<file path="config.mk">
export PLATFORM = ihp-sg13g2
export DESIGN_NAME = sar_search
export DESIGN_NICKNAME = d
export VERILOG_FILES = /design/src/rtl/sar_search.sv
export SDC_FILE = /design/constraint.sdc
export NUM_CORES = 1
export LEC_CHECK = 0
export CAP_MARGIN = 20
export CORE_AREA = 20 20 83 86
export CTS_BUF_LIST = sg13g2_buf_4 sg13g2_buf_8
export CTS_CLUSTER_DIAMETER = 120
export DETAILED_ROUTE_END_ITERATION = 7
export DIE_AREA = 0 0 103 106
export DONT_BUFFER_PORTS = 1
export PLACE_DENSITY = 0.55
export SLEW_MARGIN = 30
export SYNTH_ARGS = -nofsm -noshare
export SYNTH_HDL_FRONTEND = slang
export SYNTH_SLANG_ARGS = --single-unit
</file>
<file path="constraint.sdc">
create_clock -name clk -period 2.3 [get_ports clk]
set_input_delay 0.46 -clock clk [delete_from_list [all_inputs] [get_ports clk]]
set_output_delay 0.46 -clock clk [all_outputs]
set_load 0.005 [all_outputs]
</file>
<file path="src/rtl/sar_search.sv">
// Successive-approximation search engine: drives a trial word into an external
// magnitude comparator and converges on the comparator's A operand.
module sar_search #(
    parameter int WIDTH = 4
) (
    input  logic                         clk,
    input  logic                         rst,
    input  logic                         start,
    output logic [WIDTH-1:0]             trial,
    input  logic                         a_gt_b,
    input  logic                         a_eq_b,
    input  logic                         a_lt_b,
    output logic                         busy,
    output logic                         done,
    output logic [WIDTH-1:0]             result,
    output logic                         err,
    output logic [$clog2(WIDTH+1)-1:0]   steps
);

    localparam int SW = $clog2(WIDTH + 1);
    localparam int IW = (WIDTH > 1) ? $clog2(WIDTH) : 1;

    localparam logic [1:0] IDLE = 2'd0;
    localparam logic [1:0] TRY  = 2'd1;
    localparam logic [1:0] DONE = 2'd2;

    localparam logic [WIDTH-1:0] ONE_WORD = WIDTH'(1);
    localparam logic [WIDTH-1:0] MSB_WORD = ONE_WORD << (WIDTH - 1);
    localparam logic [IW-1:0]    TOP_IDX  = IW'(WIDTH - 1);

    // Exactly one of the three comparator flags may be asserted.
    function automatic logic is_one_hot3(input logic [2:0] f);
        logic ok;
        case (f)
            3'b001, 3'b010, 3'b100: ok = 1'b1;
            default:                ok = 1'b0;
        endcase
        return ok;
    endfunction

    logic [1:0]       state_r,  state_s;
    logic [WIDTH-1:0] trial_r,  trial_s;
    logic [IW-1:0]    idx_r,    idx_s;
    logic             busy_r,   busy_s;
    logic             done_r,   done_s;
    logic [WIDTH-1:0] result_r, result_s;
    logic             err_r,    err_s;
    logic [SW-1:0]    steps_r,  steps_s;

    logic [2:0]       flags_s;
    logic [WIDTH-1:0] bit_mask_s;
    logic [WIDTH-1:0] adj_s;

    assign flags_s    = {a_gt_b, a_eq_b, a_lt_b};
    assign bit_mask_s = ONE_WORD << idx_r;
    // Target below trial means the bit under test overshoots and must be dropped.
    assign adj_s      = a_lt_b ? (trial_r & ~bit_mask_s) : trial_r;

    // Next-state and next-output computation for the search FSM.
    always_comb begin
        state_s  = state_r;
        trial_s  = trial_r;
        idx_s    = idx_r;
        busy_s   = busy_r;
        done_s   = 1'b0;
        result_s = result_r;
        err_s    = err_r;
        steps_s  = steps_r;
        case (state_r)
            IDLE: begin
                trial_s = {WIDTH{1'b0}};
                busy_s  = 1'b0;
                if (start) begin
                    state_s  = TRY;
                    trial_s  = MSB_WORD;
                    idx_s    = TOP_IDX;
                    busy_s   = 1'b1;
                    result_s = {WIDTH{1'b0}};
                    err_s    = 1'b0;
                    steps_s  = {SW{1'b0}};
                end else begin
                    state_s = IDLE;
                end
            end
            TRY: begin
                steps_s = steps_r + SW'(1);
                if (!is_one_hot3(flags_s)) begin
                    err_s    = 1'b1;
                    result_s = {WIDTH{1'b0}};
                    state_s  = DONE;
                end else if (a_eq_b) begin
                    result_s = trial_r;
                    state_s  = DONE;
                end else if (idx_r != {IW{1'b0}}) begin
                    trial_s = adj_s | (bit_mask_s >> 1);
                    idx_s   = idx_r - IW'(1);
                end else begin
                    result_s = adj_s;
                    state_s  = DONE;
                end
                if (state_s == DONE) begin
                    trial_s = {WIDTH{1'b0}};
                    busy_s  = 1'b0;
                    done_s  = 1'b1;
                end else begin
                    busy_s  = 1'b1;
                end
            end
            DONE: begin
                state_s = IDLE;
                trial_s = {WIDTH{1'b0}};
                busy_s  = 1'b0;
            end
            default: begin
                state_s = IDLE;
                trial_s = {WIDTH{1'b0}};
                busy_s  = 1'b0;
            end
        endcase
    end

    // State and output registers; reset clears everything and aborts a search.
    always_ff @(posedge clk or posedge rst) begin
        if (rst) begin
            state_r  <= IDLE;
            trial_r  <= {WIDTH{1'b0}};
            idx_r    <= {IW{1'b0}};
            busy_r   <= 1'b0;
            done_r   <= 1'b0;
            result_r <= {WIDTH{1'b0}};
            err_r    <= 1'b0;
            steps_r  <= {SW{1'b0}};
        end else begin
            state_r  <= state_s;
            trial_r  <= trial_s;
            idx_r    <= idx_s;
            busy_r   <= busy_s;
            done_r   <= done_s;
            result_r <= result_s;
            err_r    <= err_s;
            steps_r  <= steps_s;
        end
    end

    assign trial  = trial_r;
    assign busy   = busy_r;
    assign done   = done_r;
    assign result = result_r;
    assign err    = err_r;
    assign steps  = steps_r;

endmodule
</file>
<file path="ihp-sg13g2_excerpts/config.mk">
# From ihp-sg13g2/config.mk (excerpt)
# A value set with ?= is a default, which the design's own settings replace.
export DONT_USE_CELLS += \
sg13g2_lgcp_1 \
sg13g2_sighold \
sg13g2_slgcp_1 \
sg13g2_dfrbp_2
export IO_PLACER_V ?= Metal2
export IO_PLACER_H ?= Metal3
export MIN_ROUTING_LAYER    ?= Metal2
export MAX_ROUTING_LAYER    ?= Metal5
</file>
<file path="ihp-sg13g2_excerpts/tech.lef">
# From ihp-sg13g2/lef/sg13g2_tech.lef (excerpt)
LAYER Metal1
  TYPE ROUTING ;
  DIRECTION HORIZONTAL ;
  PITCH 0.42 ;
  WIDTH 0.16 ;
END Metal1
LAYER Metal2
  TYPE ROUTING ;
  DIRECTION VERTICAL ;
  PITCH 0.48 ;
  WIDTH 0.20 ;
END Metal2
LAYER Metal3
  TYPE ROUTING ;
  DIRECTION HORIZONTAL ;
  PITCH 0.42 ;
  WIDTH 0.20 ;
END Metal3
LAYER Metal4
  TYPE ROUTING ;
  DIRECTION VERTICAL ;
  PITCH 0.48 ;
  WIDTH 0.20 ;
END Metal4
LAYER Metal5
  TYPE ROUTING ;
  DIRECTION HORIZONTAL ;
  PITCH 0.42 ;
  WIDTH 0.20 ;
END Metal5
# From ihp-sg13g2/lef/sg13g2_stdcell.lef (excerpt)
SITE CoreSite
  CLASS CORE ;
  SIZE 0.48 BY 3.78 ;
END CoreSite
</file>
<file path="ihp-sg13g2_excerpts/setRC.tcl">
# From ihp-sg13g2/setRC.tcl (excerpt)
# kohm/um and pF/um, for estimates until the routed wires are extracted.
set_layer_rc -layer Metal2 -resistance 2.53519E-03 -capacitance 1.69121E-04
set_layer_rc -layer Metal3 -resistance 1.54329E-03 -capacitance 1.82832E-04
set_layer_rc -layer Metal4 -resistance 6.31424E-04 -capacitance 1.66454E-04
set_layer_rc -layer Metal5 -resistance 6.84051E-04 -capacitance 8.57431E-05
set_wire_rc -signal -resistance 2.07259E-03 -capacitance 1.73072E-04
set_wire_rc -clock -resistance 2.48603E-03 -capacitance 1.44812E-04
</file>
<file path="ihp-sg13g2_excerpts/cells.lib">
/* An excerpt, not the whole library; the values are those that the flow read. Cells: for some kinds
   of gate, the type with the most instances after synthesis of the first run. Some cells of the
   worst setup path after layout of the first run are included. Delay tables are given for some arcs
   of that path. Everything else is left out. */
/* ihp-sg13g2/lib/sg13g2_stdcell_typ_1p20V_25C.lib */
library (sg13g2_stdcell_typ_1p20V_25C) {
  delay_model : table_lookup;
  capacitive_load_unit (1,pf);
  leakage_power_unit : "1pW";
  time_unit : "1ns";
  voltage_unit : "1V";
  input_threshold_pct_fall : 50;
  input_threshold_pct_rise : 50;
  nom_temperature : 25;
  nom_voltage : 1.2;
  output_threshold_pct_fall : 50;
  output_threshold_pct_rise : 50;
  slew_lower_threshold_pct_fall : 20;
  slew_lower_threshold_pct_rise : 20;
  slew_upper_threshold_pct_fall : 80;
  slew_upper_threshold_pct_rise : 80;
  operating_conditions (sg13g2_stdcell_typ_1p20V_25C) {
    process : 1;
    temperature : 25;
    voltage : 1.2;
  }
  lu_table_template (TIMING_DELAY_7x7ds1) {
    variable_1 : input_net_transition;
    variable_2 : total_output_net_capacitance;
  }
  cell (sg13g2_dfrbpq_1) {
    area : 48.9888;
    cell_leakage_power : 510.516;
    pin (Q) {
      direction : "output";
      function : "IQ";
    }
    pin (CLK) {
      direction : "input";
      capacitance : 0.00276968;
      rise_capacitance : 0.00296935;
      fall_capacitance : 0.00253673;
    }
    pin (D) {
      direction : "input";
      capacitance : 0.00141962;
      rise_capacitance : 0.00140953;
      fall_capacitance : 0.00142972;
    }
    pin (RESET_B) {
      direction : "input";
      capacitance : 0.00508666;
      rise_capacitance : 0.00509659;
      fall_capacitance : 0.00507838;
    }
    ff (IQ,IQN) {
      clear : "RESET_B'";
      clocked_on : "CLK";
      next_state : "D";
    }
  }
  cell (sg13g2_inv_1) {
    area : 5.4432;
    cell_leakage_power : 63.0032;
    pin (Y) {
      direction : "output";
      function : "!(A)";
    }
    pin (A) {
      direction : "input";
      capacitance : 0.00286745;
      rise_capacitance : 0.0029192;
      fall_capacitance : 0.00281571;
    }
  }
  cell (sg13g2_mux2_1) {
    area : 18.144;
    pin (X) {
      direction : "output";
      function : "(!S*A0)+(S*A1)";
      timing () {
        related_pin : "A0";
        timing_sense : positive_unate;
        timing_type : combinational;
        cell_rise (TIMING_DELAY_7x7ds1) {
          index_1 ("0.0186, 0.0966, 0.174, 0.3294, 0.6408, 1.263, 2.5074");
          index_2 ("0.001, 0.0234, 0.039, 0.0648, 0.108, 0.18, 0.3");
          values ( \
            "0.0777625, 0.147273, 0.190965, 0.26268, 0.382368, 0.581847, 0.913768", \
            "0.112718, 0.182556, 0.226343, 0.298075, 0.417865, 0.617136, 0.948978", \
            "0.136505, 0.207222, 0.25115, 0.32316, 0.442973, 0.642231, 0.974335", \
            "0.170835, 0.242963, 0.286643, 0.35909, 0.479003, 0.678387, 1.01013", \
            "0.218396, 0.296652, 0.339802, 0.411553, 0.53116, 0.730301, 1.06282", \
            "0.278558, 0.370748, 0.41202, 0.483438, 0.602774, 0.802315, 1.13396", \
            "0.350312, 0.463567, 0.511556, 0.583101, 0.703297, 0.902573, 1.23461" \
          );
        }
      }
    }
    pin (A0) {
      direction : "input";
      capacitance : 0.00278055;
      rise_capacitance : 0.00282301;
      fall_capacitance : 0.00273808;
    }
    pin (A1) {
      direction : "input";
      capacitance : 0.00288461;
      rise_capacitance : 0.0029269;
      fall_capacitance : 0.00284232;
    }
    pin (S) {
      direction : "input";
      capacitance : 0.00505031;
      rise_capacitance : 0.00509659;
      fall_capacitance : 0.00500403;
    }
  }
  cell (sg13g2_nor2_1) {
    area : 7.2576;
    cell_leakage_power : 82.9235;
    pin (Y) {
      direction : "output";
      function : "!(A+B)";
    }
    pin (A) {
      direction : "input";
      capacitance : 0.00304068;
      rise_capacitance : 0.00301218;
      fall_capacitance : 0.00306918;
    }
    pin (B) {
      direction : "input";
      capacitance : 0.00291906;
      rise_capacitance : 0.00299277;
      fall_capacitance : 0.00284534;
    }
  }
  cell (sg13g2_o21ai_1) {
    area : 9.072;
    cell_leakage_power : 126.64;
    pin (Y) {
      direction : "output";
      function : "!((A1+A2)*B1)";
    }
    pin (A1) {
      direction : "input";
      capacitance : 0.00337155;
      rise_capacitance : 0.00346418;
      fall_capacitance : 0.00327892;
    }
    pin (A2) {
      direction : "input";
      capacitance : 0.0033406;
      rise_capacitance : 0.00352754;
      fall_capacitance : 0.00315366;
    }
    pin (B1) {
      direction : "input";
      capacitance : 0.00320963;
      rise_capacitance : 0.00329962;
      fall_capacitance : 0.00311964;
    }
  }
  cell (sg13g2_or4_1) {
    area : 14.5152;
    pin (X) {
      direction : "output";
      function : "(A+B+C+D)";
      timing () {
        related_pin : "C";
        timing_sense : positive_unate;
        timing_type : combinational;
        cell_fall (TIMING_DELAY_7x7ds1) {
          index_1 ("0.0186, 0.0966, 0.174, 0.3294, 0.6408, 1.263, 2.5074");
          index_2 ("0.001, 0.0234, 0.039, 0.0648, 0.108, 0.18, 0.3");
          values ( \
            "0.166238, 0.252877, 0.294672, 0.356589, 0.454799, 0.615515, 0.882243", \
            "0.191865, 0.279143, 0.320768, 0.382448, 0.481033, 0.642073, 0.908289", \
            "0.213231, 0.301363, 0.343039, 0.405562, 0.50387, 0.664672, 0.931329", \
            "0.247228, 0.338341, 0.380683, 0.443769, 0.542969, 0.704174, 0.971078", \
            "0.297217, 0.393971, 0.437515, 0.501449, 0.600507, 0.762731, 1.03029", \
            "0.365647, 0.474943, 0.520786, 0.586176, 0.686071, 0.84759, 1.11574", \
            "0.463388, 0.592386, 0.643482, 0.712625, 0.816076, 0.978397, 1.24595" \
          );
        }
      }
    }
    pin (A) {
      direction : "input";
      capacitance : 0.00258785;
      rise_capacitance : 0.00260102;
      fall_capacitance : 0.00257468;
    }
    pin (B) {
      direction : "input";
      capacitance : 0.00249715;
      rise_capacitance : 0.00253225;
      fall_capacitance : 0.00246206;
    }
    pin (C) {
      direction : "input";
      capacitance : 0.00246439;
      rise_capacitance : 0.00251537;
      fall_capacitance : 0.00241342;
    }
    pin (D) {
      direction : "input";
      capacitance : 0.00238229;
      rise_capacitance : 0.00248657;
      fall_capacitance : 0.00227801;
    }
  }
}
</file>
# ---- Word-level counts from Yosys, hierarchy flattened
# Index checks and enable logic that the tools add are counted.
dict set report word_totals {
  wordCells 72
  out_inout_bits 14
  ff_bits 18
  inputBits 6
}
dict set report op_classes {
  n_reduce_logical 9
  n_eq_ne 14
  mux 35
  n_addsub 2
  bitwise_logic 3
  shifts 1
}
# cell count
set op_table {}
lappend op_table {{$mux W4} 10}
lappend op_table {{$mux W2} 8}
lappend op_table {{$pmux W4 S2} 2}
lappend op_table {{$ne A2 B2 Y1 const B} 5}
lappend op_table {{$mux W1} 9}
lappend op_table {{$ne A3 B3 Y1 const B} 3}
lappend op_table {{$reduce_and A3 Y1} 3}
lappend op_table {{$pmux W2 S2} 2}
lappend op_table {{$pmux W3 S2} 1}
lappend op_table {{$reduce_and A5 Y1} 1}
lappend op_table {{$and A4 B4 Y4} 1}
lappend op_table {{$ne A4 B4 Y1 const B} 1}
lappend op_table {{$not A4 Y4} 1}
lappend op_table {{$or A4 B3 Y4} 1}
lappend op_table {{$pmux W1 S2} 2}
lappend op_table {{$reduce_bool A2 Y1} 2}
lappend op_table {{$shl A1 B2 Y4 const A} 1}
lappend op_table {{$add A3 B1 Y3 const B} 1}
lappend op_table {{$eq A3 B1 Y1 const B} 1}
lappend op_table {{$eq A3 B2 Y1 const B} 1}
lappend op_table {{$eq A3 B3 Y1 const B} 1}
lappend op_table {{$mux W3} 1}
lappend op_table {{$reduce_or A3 Y1} 1}
lappend op_table {{$eq A2 B1 Y1 const B} 1}
lappend op_table {{other kinds (4)} 4}

# ---- Logic depth before layout (Yosys ltp)
# Gate-level depths: netlist of the first run.
dict set report logic_depth {
  ltp_word 10
  ltp_mapped 4
  ltp_nobuf 4
}

# ---- Worst setup path before layout of the first run
# No wires, ideal clock.
dict set report synth_path {
  kind {in2reg}
  start {input port a_lt_b}
  end {register idx_r[0]}
  arrival_time_ps 954
  slack_ps 1228
  setup_time_ps 119
  path_stages 4
  cell_sequence {xnor2_1 > or4_1 > nand2_2 > mux2_1}
}
dict set report synth_via {
  elab_chain_cells 6
}
# element line_no
set synth_rtl {}
lappend synth_rtl {{start, declared} 12} ;# input logic a_lt_b,
lappend synth_rtl {{$eq A3 B1 Y1, or another cell as far along} 34} ;# case (f)
lappend synth_rtl {{$reduce_or A3 Y1 (*)} 34}
lappend synth_rtl {{$mux W1 (*)} 34}
lappend synth_rtl {{$mux W1 (*)} 69} ;# case (state_r)
lappend synth_rtl {{$ne A2 B2 Y1 (no line) (*)} n/a}
lappend synth_rtl {{$reduce_and A5 Y1 (no line) (*)} n/a}
lappend synth_rtl {{end signal, assigned} 127} ;# idx_r <= {IW{1'b0}};
lappend synth_rtl {{end signal, assigned} 136} ;# idx_r <= idx_s;
lappend synth_rtl {{end, declared} 43} ;# logic [IW-1:0] idx_r, idx_s;
# Every way passes the cells marked *; elsewhere a longest branch is shown, timed or not. The select of a mux whose other input is x is not followed.
# A chain may end at the register's enable or synchronous reset.

# ---- Worst setup path in the final report of the first run
# Ends and elaborated chain as after synthesis.

# ---- Cells and area after synthesis of the first run, for the excerpt's cell types
# cell_type count area_um2
set synth_cells_by_type {}
lappend synth_cells_by_type {o21ai_1 18 163.3}
lappend synth_cells_by_type {dfrbpq_1 16 783.8}
lappend synth_cells_by_type {inv_1 8 43.5}
lappend synth_cells_by_type {nor2_1 7 50.8}
lappend synth_cells_by_type {mux2_1 3 54.4}
lappend synth_cells_by_type {or4_1 1 14.5}
lappend synth_cells_by_type {{types not in the excerpt (15)} 29 297.4}
lappend synth_cells_by_type {total 82 1407.9}

# ---- Worst setup path after layout of the first run, arc by arc
# With extracted wires. A load is pins plus wire; the timer also models wire resistance, so a delay can differ from the table's value at that load.
dict set report layout_launch {
  kind {in2reg}
  port_arrival_ns 0.4600
}
# cell_type pins edge_in_out wire_delay_in_ns input_transition_ns fanout output_load_pF arc_delay_ns out_arrival_ns
set layout_path_arcs {}
lappend layout_path_arcs {xnor2_1 A->Y fall->fall 0.0002 0.0004 3 0.0174 0.1336 0.5938}
lappend layout_path_arcs {or4_1 C->X fall->fall 0.0002 0.1157 5 0.0252 0.2894 0.8834}
lappend layout_path_arcs {nand2_2 B->Y fall->rise 0.0001 0.1095 2 0.0064 0.0613 0.9448}
lappend layout_path_arcs {mux2_1 A0->X rise->rise 0.0000 0.0430 1 0.0017 0.0908 1.0357}
dict set report layout_path_end {
  arrival_time_ns 1.0357
  t_required_ns 2.3595
  slack_ns 1.3238
}

==> impl_metrics.toml, run 1 <==
[layout]
drive_above_1_share_pct = 8.99
nets = 97
multi_input_area_sq_um = 581
register_area_sq_um = 784
final_area_sq_um = 1500
area_delta_synth_final_pct = 6.19
antenna-diode-count = 0
nFillCells = 242

[worst_setup_path]
cp_cell_sequence = "xnor2_1, or4_1, nand2_2, mux2_1"
start_kind = "primary input"
worstPathMaxFanout = 5
required_ns = 2.36
path_class = "in2reg"
crit_path_end_kind = "flop"
cp_top_family = "simple AND/OR/NAND/NOR gates"
cpPeakStageDelay_ns = 0.29
crit_buf_inv = 0
arrival_ns = 1.04
slowest_stage = "or4_1"

[clock_network]
numClockSinks = 16
postCtsSetupBuffers = 0
clock_latency_ns = 0.18
clk_pin_slew_ns = 0.03
cts_resized = 0
numCtsBuffers = 5
clk_path_buf_depth = 2
cts_root_buffer = "buf_4"
htreeDepth = 2
tritoncts = "built"
cts_hold_buf = 0

[power]
seq_power_share_pct = 67.1
power_switching_w = 0.000166
ir_drop_v = 0.00215
clkPwrFrac_pct = 18.5
power_w = 0.000745
cell_internal_pwr_w = 0.000579
static-leakage-power_nw = 147
combPwrFrac_pct = 14.5
power_density_nw_per_um2 = 498
switching_share_pct = 22.3

[die]
core_sq_um = 3770
initial_core_util_pct = 37.3
io_pins = 20
fp-row-count = 16
die_area_sq_um = 10900
num_tap_cells = 0
die_x_um = 103
die_y_um = 106

[detailed_routing]
wl_per_cell_um = 29.0
drt_wl_total_um = 2580
wl_metal2_um = 1260
dr.pass1.iters = 4
top_layer = "Metal4"
avgViaCountPerCell = 6.54
route.metal3.wl_um = 1260
num_vias = 582
drc_errors = 0
ant_nets = 0
dr.first_iter.drc_count = 40
metal4_length_um = 62

[synth]
ys_top_cells_by_count = "o21ai_1, dfrbpq_1, inv_1, nor2_1, nand2_1"
synth-seq-cells = 16
synth-seq-area-share_pct = 55.7
synth-compound-area-share_pct = 15.8
synth_xor_area_share_pct = 2.06
yosysTopAreaCellShare_pct = 55.7
muxShareOfSynthArea_pct = 5.28
synth-main-ff-cell = "dfrbpq_1"
synth_comb_area_leader = "simple AND/OR/NAND/NOR gates"
synth_area_sq_um = 1410
yosys.area.top_type = "dfrbpq_1"
syn_nets = 88
synth_simple_gate_area_share_pct = 18.0
synth.most_common_cell = "o21ai_1"
syn_area_per_cell_sq_um = 17.2
synthCells = 82
yosysUniqueCellTypes = 21
yosysWarnings = 1
synthTopCellsByArea = "dfrbpq_1, o21ai_1, mux2_1, nor2_1, nand2b_1"

[hold_path]
hold_path_class = "reg2reg"

[timing]
tightest_slew_ns = 0.368
fin_tns_setup_ns = 0
max_slew_margin_pct = 85.3
fin_crit_sh_pct = 42.4
hold_viol_final = 0
fmax_mhz = 1020
skew_ns = 0.00354
fin_crit_ns = 0.976
grt_setup_unrepaired = "false"
setup_ws_ns = 1.32
fin_hold_ws_ns = 0.312
setup_violations = 0
drv_fanout = 0
drv_slew = 0

[global_routing]
track_usage_pct = 3.51
gr-total-overflow = 0
antenna_found_initial = 0
grt_pass1_wl_um = 3960
grt_max_degree = 9
grt_pass1_vias = 604

[placement]
placed_area_sq_um = 1420
dp_slack_ns = 1.14
gp_congestion = 0.495
io_buffers = 0
dp_hpwl_um = 2060

[outcome]
status = "finished clean"

[flow_run]
max_cap_violations = 0
[routing by layer]
| metal | vias to the layer above | GRT usage [%] |
|---|---|---|
| Metal3 | 13 | 6.19 |
| Metal2 | 259 | 8.09 |
| Metal1 | 310 | - |
| Metal5 | - | 0 |
| Metal4 | 0 | 0 |
[worst reg2reg max path: cells and delay by family (launching register included)]
kind,cells,stage delay (ns)
flip-flops,1,0.26
AND/OR/NAND/NOR,3,0.50
multiplexers,1,0.09
[cells in the final DEF, fill, tap and decap left out, types with 2 or more instances in the layout]
cell      count
o21ai_1      18
dfrbpq_1     16
inv_1         8
nor2_1        7
nand2_1       6
nand2b_1      5
buf_4         5
a22oi_1       3
mux2_1        3
a21oi_1       3
nor3_1        2
buf_1         2
[through the flow]
stage	util, %	instances
2_1_floorplan	-	82
3_3_place_gp	37.7	84
3_5_place_dp	37.7	84
4_1_cts	39.6	89
5_1_grt	39.6	89
6_report	39.6	89
[final timing paths]
path	from	slack, ns	endpoint	depth (start not counted)
min in group asynchronous	rst	0.48	steps[0]$_DFFE_PP0P_	1
worst max-delay path	a_lt_b	1.32	idx_r[0]$_DFFE_PP0P_	4
worst min-delay path	err$_DFFE_PP0P_	0.31	err$_DFFE_PP0P_	2
max in group asynchronous	rst	1.35	trial[2]$_DFF_PP0_	3
worst max register to register	state_r[0]$_DFF_PP0_	1.33	idx_r[0]$_DFFE_PP0P_	4
worst min register to register	err$_DFFE_PP0P_	0.31	err$_DFFE_PP0P_	2
[power groups by stage]
| stage | logic (W) | clock network (W) | registers [W] |
|---|---|---|---|
| floorplan | 0.0000896 | 0 | 0.000485 |
| global placement | 0.000106 | 0 | 0.000506 |
| detailed placement | 0.000108 | 0 | 0.000506 |
| CTS | 0.000107 | 0.000142 | 0.000503 |
| global route | 0.000124 | 0.000153 | 0.000510 |
| finish | 0.000108 | 0.000137 | 0.000499 |
[layout make-up]
type                            instances  share of cell area [%]
Clock buffer                            5                    4.85
Inverter                                8                    2.91
Multi-Input combinational cell         58                    38.8
Sequential cell                        16                    52.4
Timing Repair Buffer                    2                   0.971
[state kept, by name (all words and copies together), names as in the netlist]
name	cells
idx_r	2
state_r	1
err	1
trial	4
steps	3
result	4
done	1
[cells by family (layout without fill, tap and decap cells)]
logic type,Yosys count,in the layout
AND/OR/NAND/NOR,28,28
AO/OA/AOI/OAI,24,24
multiplexers,4,4
buffers and inverters,8,15
XOR/XNOR,2,2
flip-flops,16,16
Power figures use the tool's default switching activity.
==> inputs of run 2 (changes only) <==
PLACE_DENSITY = 0.57   (was 0.55)
clock period = 0.85 ns   (was 2.3 ns; I/O delays follow)
==> impl_metrics.toml, run 2 (synthesis gave the netlist of run 1 again) <==
[timing]
drv_fanout = 0
fmax_mhz = 1260
fin_crit_ns = 0.796
tightest_slew_ns = 0.188
drv_slew = 0
setup_violations = 0
fin_crit_sh_pct = 93.6
max_slew_margin_pct = 92.5
grt_setup_unrepaired = "false"
setup_ws_ns = 0.0541
fin_tns_setup_ns = 0
hold_viol_final = 0
skew_ns = 0.00385

[clock_network]
clk_path_buf_depth = 2
clock_latency_ns = 0.18
cts_root_buffer = "buf_4"
numClockSinks = 16
cts_hold_buf = 0
tritoncts = "built"
htreeDepth = 2
numCtsBuffers = 5
clk_pin_slew_ns = 0.04

[layout]
nets = 114
final_cells = 106
area_delta_synth_final_pct = 17.0
drive_above_1_share_pct = 17.9
nFillCells = 240
antenna-diode-count = 0
mostFrequentLayoutCell = "o21ai_1"
final_cell_mix = "o21ai_1, buf_1, dfrbpq_1, inv_1, nor2_1"

[power]
static-leakage-power_nw = 139
power_density_nw_per_um2 = 1280
ir_drop_v = 0.0132

[outcome]
status = "finished clean"

[hold_path]
hold_end = "trial[0]$_DFF_PP0_"
hold_path_class = "in2reg"
holdPathStages = 2
hp-start = "a_eq_b"

[worst_setup_path]
r2r_setup_slack_ns = 0.05
path_class = "reg2reg"
crit_path_end_kind = "flop"
r2r-start = "idx_r[0]$_DFFE_PP0P_"
start_kind = "flop"
arrival_ns = 0.86
required_ns = 0.92
worstPathMaxFanout = 5
r2r_cells = 4
r2r-end = "idx_r[0]$_DFFE_PP0P_"

[detailed_routing]
dr.pass1.iters = 4
avgViaCountPerCell = 6.21
wl_metal2_um = 1420
metal4_length_um = 18
top_layer = "Metal4"
ant_nets = 0
num_vias = 658
route.metal3.wl_um = 1300
drt_wl_total_um = 2740
dr.first_iter.drc_count = 29
wl_per_cell_um = 25.9
drc_errors = 0

[die]
die_y_um = 106
core_sq_um = 3770
die_x_um = 103
num_tap_cells = 0
initial_core_util_pct = 37.3
io_pins = 20
fp-row-count = 16
die_area_sq_um = 10900

[global_routing]
grt_pass1_vias = 698
grt_max_degree = 9
grt_pass1_wl_um = 4390
gr-total-overflow = 0
track_usage_pct = 3.89
antenna_found_initial = 0

[placement]
placed_cells = 100
dp_hpwl_um = 2150
gp_congestion = 0.492
io_buffers = 0
dp_slack_ns = -0.00851

[flow_run]
max_cap_violations = 0
==> run 2: changes by cell type in the layout (fill, tap and decap cells not counted) <==
cell and change:
dfrbpq_2 +4, nand2b_2 +1, buf_1 +11, nand2b_1 -1, buf_4 +1, buf_2 +5
dfrbpq_1 -4
==> run 2: per-layer routing <==
layer   GRT usage [%]  vias to the layer above
Metal1              -                      349
Metal2           9.33                      305
Metal3           6.62                        4
Metal4              0                        0
Metal5              0                        -
==> run 2: how the worst max path moves through the flow <==
stage	from	endpoint	slack, ns	cells past startpoint
after floorplan	state_r[0]$_DFF_PP0_	idx_r[0]$_DFFE_PP0P_	0.04	4
after global placement	a_lt_b	idx_r[0]$_DFFE_PP0P_	-0.02	4
after detailed placement	a_lt_b	idx_r[0]$_DFFE_PP0P_	-0.009	4
after CTS	idx_r[0]$_DFFE_PP0P_	idx_r[0]$_DFFE_PP0P_	0.02	4
after global routing	idx_r[0]$_DFFE_PP0P_	trial[1]$_DFF_PP0_	0.002	3
final	idx_r[0]$_DFFE_PP0P_	idx_r[0]$_DFFE_PP0P_	0.05	4
==> run 2: critical path: stages (launching register included) <==
cell and delay, ns:
dfrbpq_2 0.20, nor2_1 0.06, or4_1 0.29, nand2_2 0.05, mux2_1 0.09
==> run 2: final cells by class <==
cell class | count | area (sq um) | area share, %
Sequential cell | 16 | 791 | 48.0
Clock buffer | 5 | 72.6 | 4.41
Multi-Input combinational cell | 58 | 586 | 35.6
Inverter | 8 | 43.5 | 2.64
Timing Repair Buffer | 19 | 154 | 9.36
==> run 2: what timing repair did <==
| action | in CTS | in global routing |
|---|---|---|
| endpoints found under the setup margin | 1 | 10 |
| pin swaps | 1 | 2 |
| gates resized for setup | 1 | 6 |
| setup buffers | 0 | 1 |
==> run 2: per-stage QoR <==
step	total power [W]	area, sq um	util (%)	hold slack (ns)
final	0.00211	1650	43.7	0.114
after global routing	0.00224	1650	43.7	0.109
after CTS	0.00210	1630	43.1	0.0984
after detailed placement	0.00172	1550	41.1	0.294
after global placement	0.00171	1550	41.1	0.303
after floorplan	0.00156	1410	-	0.277
==> run 2: power breakdown <==
part	switching, W	internal, W	total, W
clock	0.000165	0.000215	0.000380
sequential	0.0000974	0.00122	0.00132
combinational	0.000210	0.000196	0.000406
total	0.000472	0.00164	0.00211
==> inputs of run 3 (changes only) <==
RECOVER_POWER = 25   (was not set)
==> impl_metrics.toml, run 3 (synthesis gave the netlist of run 1 again) <==
[timing]
drv_fanout = 0
fin_crit_sh_pct = 93.6
grt_setup_unrepaired = "false"
hold_viol_final = 0
setup_violations = 0
setup_ws_ns = 0.0541
tightest_slew_ns = 0.190
drv_slew = 0
max_slew_margin_pct = 92.4
fin_hold_ws_ns = 0.114
skew_ns = 0.00384
fin_tns_setup_ns = 0
fin_crit_ns = 0.796
fmax_mhz = 1260

[global_routing]
grt_pass1_vias = 698
antenna_found_initial = 0
grt_max_degree = 9
use_metal4_pct = 0
gr-total-overflow = 0
grt-busiest-layer = "Metal2"
grt_pass1_wl_um = 4390
use_metal3_pct = 6.62
track_usage_pct = 3.89
metal2_usage_pct = 9.33

[flow_run]
max_cap_violations = 0

[worst_setup_path]
r2r-end = "idx_r[0]$_DFFE_PP0P_"
cpPeakStageDelay_ns = 0.29
crit_buf_inv = 0
worstPathMaxFanout = 5
arrival_ns = 0.86
r2r_setup_slack_ns = 0.05
cp_top_family = "simple AND/OR/NAND/NOR gates"
crit_path_end_kind = "flop"
slowest_stage = "or4_1"
r2r_cells = 4
required_ns = 0.92
start_kind = "flop"
path_class = "reg2reg"
cp_cell_sequence = "nor2_1, or4_1, nand2_2, mux2_1"
r2r-start = "idx_r[0]$_DFFE_PP0P_"

[placement]
io_buffers = 0
dp_slack_ns = -0.00851
gp_congestion = 0.492
dp_hpwl_um = 2150

[power]
power_switching_w = 0.000472
cell_internal_pwr_w = 0.00164
ir_drop_v = 0.0132
static-leakage-power_nw = 138
power_w = 0.00211
switching_share_pct = 22.4
seq_power_share_pct = 62.7
power_density_nw_per_um2 = 1280
combPwrFrac_pct = 19.2
clkPwrFrac_pct = 18.0

[die]
core_sq_um = 3770
die_y_um = 106
die_x_um = 103
num_tap_cells = 0
initial_core_util_pct = 37.3
die_area_sq_um = 10900
io_pins = 20
fp-row-count = 16

[layout]
register_area_sq_um = 791
area_delta_synth_final_pct = 16.8
nets = 114
antenna-diode-count = 0
drive_above_1_share_pct = 16.0
multi_input_area_sq_um = 586
final_cell_mix = "o21ai_1, buf_1, dfrbpq_1, inv_1, nor2_1"
mostFrequentLayoutCell = "o21ai_1"
final_util_pct = 43.6
nFillCells = 241

[detailed_routing]
drt_wl_total_um = 2740
wl_metal2_um = 1420
drc_errors = 0
num_vias = 664
route.metal3.wl_um = 1310
ant_nets = 0
dr.first_iter.drc_count = 29
avgViaCountPerCell = 6.26
metal4_length_um = 14
dr.pass1.iters = 3
wl_per_cell_um = 25.8

[hold_path]
hold_path_class = "in2reg"
holdPathStages = 2
hp-start = "a_eq_b"
hold_end = "trial[0]$_DFF_PP0_"

[clock_network]
numClockSinks = 16
htreeDepth = 2
cts_hold_buf = 0
tritoncts = "built"
clock_latency_ns = 0.18
cts_root_buffer = "buf_4"
numCtsBuffers = 5
clk_pin_slew_ns = 0.04
clk_path_buf_depth = 2

[outcome]
status = "finished clean"
-- run 3: power groups by stage --
stage | Clock, W | Sequential (W) | Combinational [W]
after floorplan | 0 | 0.00131 | 0.000242
after global placement | 0 | 0.00133 | 0.000377
after detailed placement | 0 | 0.00133 | 0.000382
after CTS | 0.000393 | 0.00133 | 0.000385
after global routing | 0.000425 | 0.00135 | 0.000466
final | 0.000380 | 0.00132 | 0.000405
-- run 3: stage by stage --
step	cell area, sq um	instances
finish	1640	106
floorplan	1410	82
CTS	1630	105
detailed placement	1550	100
global route	1640	106
global placement	1550	100
-- run 3: timing repair --
| item | CTS | global route |
|---|---|---|
| gates resized for setup | 1 | 6 |
| pin swaps | 1 | 2 |
| hold endpoints to repair | 0 | 0 |
| setup buffers | 0 | 1 |
| endpoints found under the setup margin | 1 | 10 |
-- run 3: metal layers --
| metal | part of all wire [%] | up-vias |
|---|---|---|
| Metal1 | - | 350 |
| Metal2 | 52 | 312 |
| Metal3 | 48 | 2 |
| Metal4 | 0.51 | 0 |
| Metal5 | 0 | - |
-- run 3: worst max path at each step --
stage	start	cells after the start	endpoint	slack, ns
after global placement	a_lt_b	4	idx_r[0]$_DFFE_PP0P_	-0.02
after global routing	idx_r[0]$_DFFE_PP0P_	3	trial[1]$_DFF_PP0_	0.002
after CTS	idx_r[0]$_DFFE_PP0P_	4	idx_r[0]$_DFFE_PP0P_	0.02
final	idx_r[0]$_DFFE_PP0P_	4	idx_r[0]$_DFFE_PP0P_	0.05
after floorplan	state_r[0]$_DFF_PP0_	4	idx_r[0]$_DFFE_PP0P_	0.04
after detailed placement	a_lt_b	4	idx_r[0]$_DFFE_PP0P_	-0.009
-- run 3: cell type report --
cell class | count | area share, %
clock buffer | 5 | 4.42
inverter | 8 | 2.65
multi-input combinational | 58 | 35.7
sequential | 16 | 48.1
timing repair buffer | 19 | 9.16
-- run 3: worst reg2reg max path, delay by kind of cell, from the launching register on --
kind / cells / stage delay, ns
multiplexers: 1 / 0.09
AND/OR/NAND/NOR: 3 / 0.40
flip-flops: 1 / 0.20
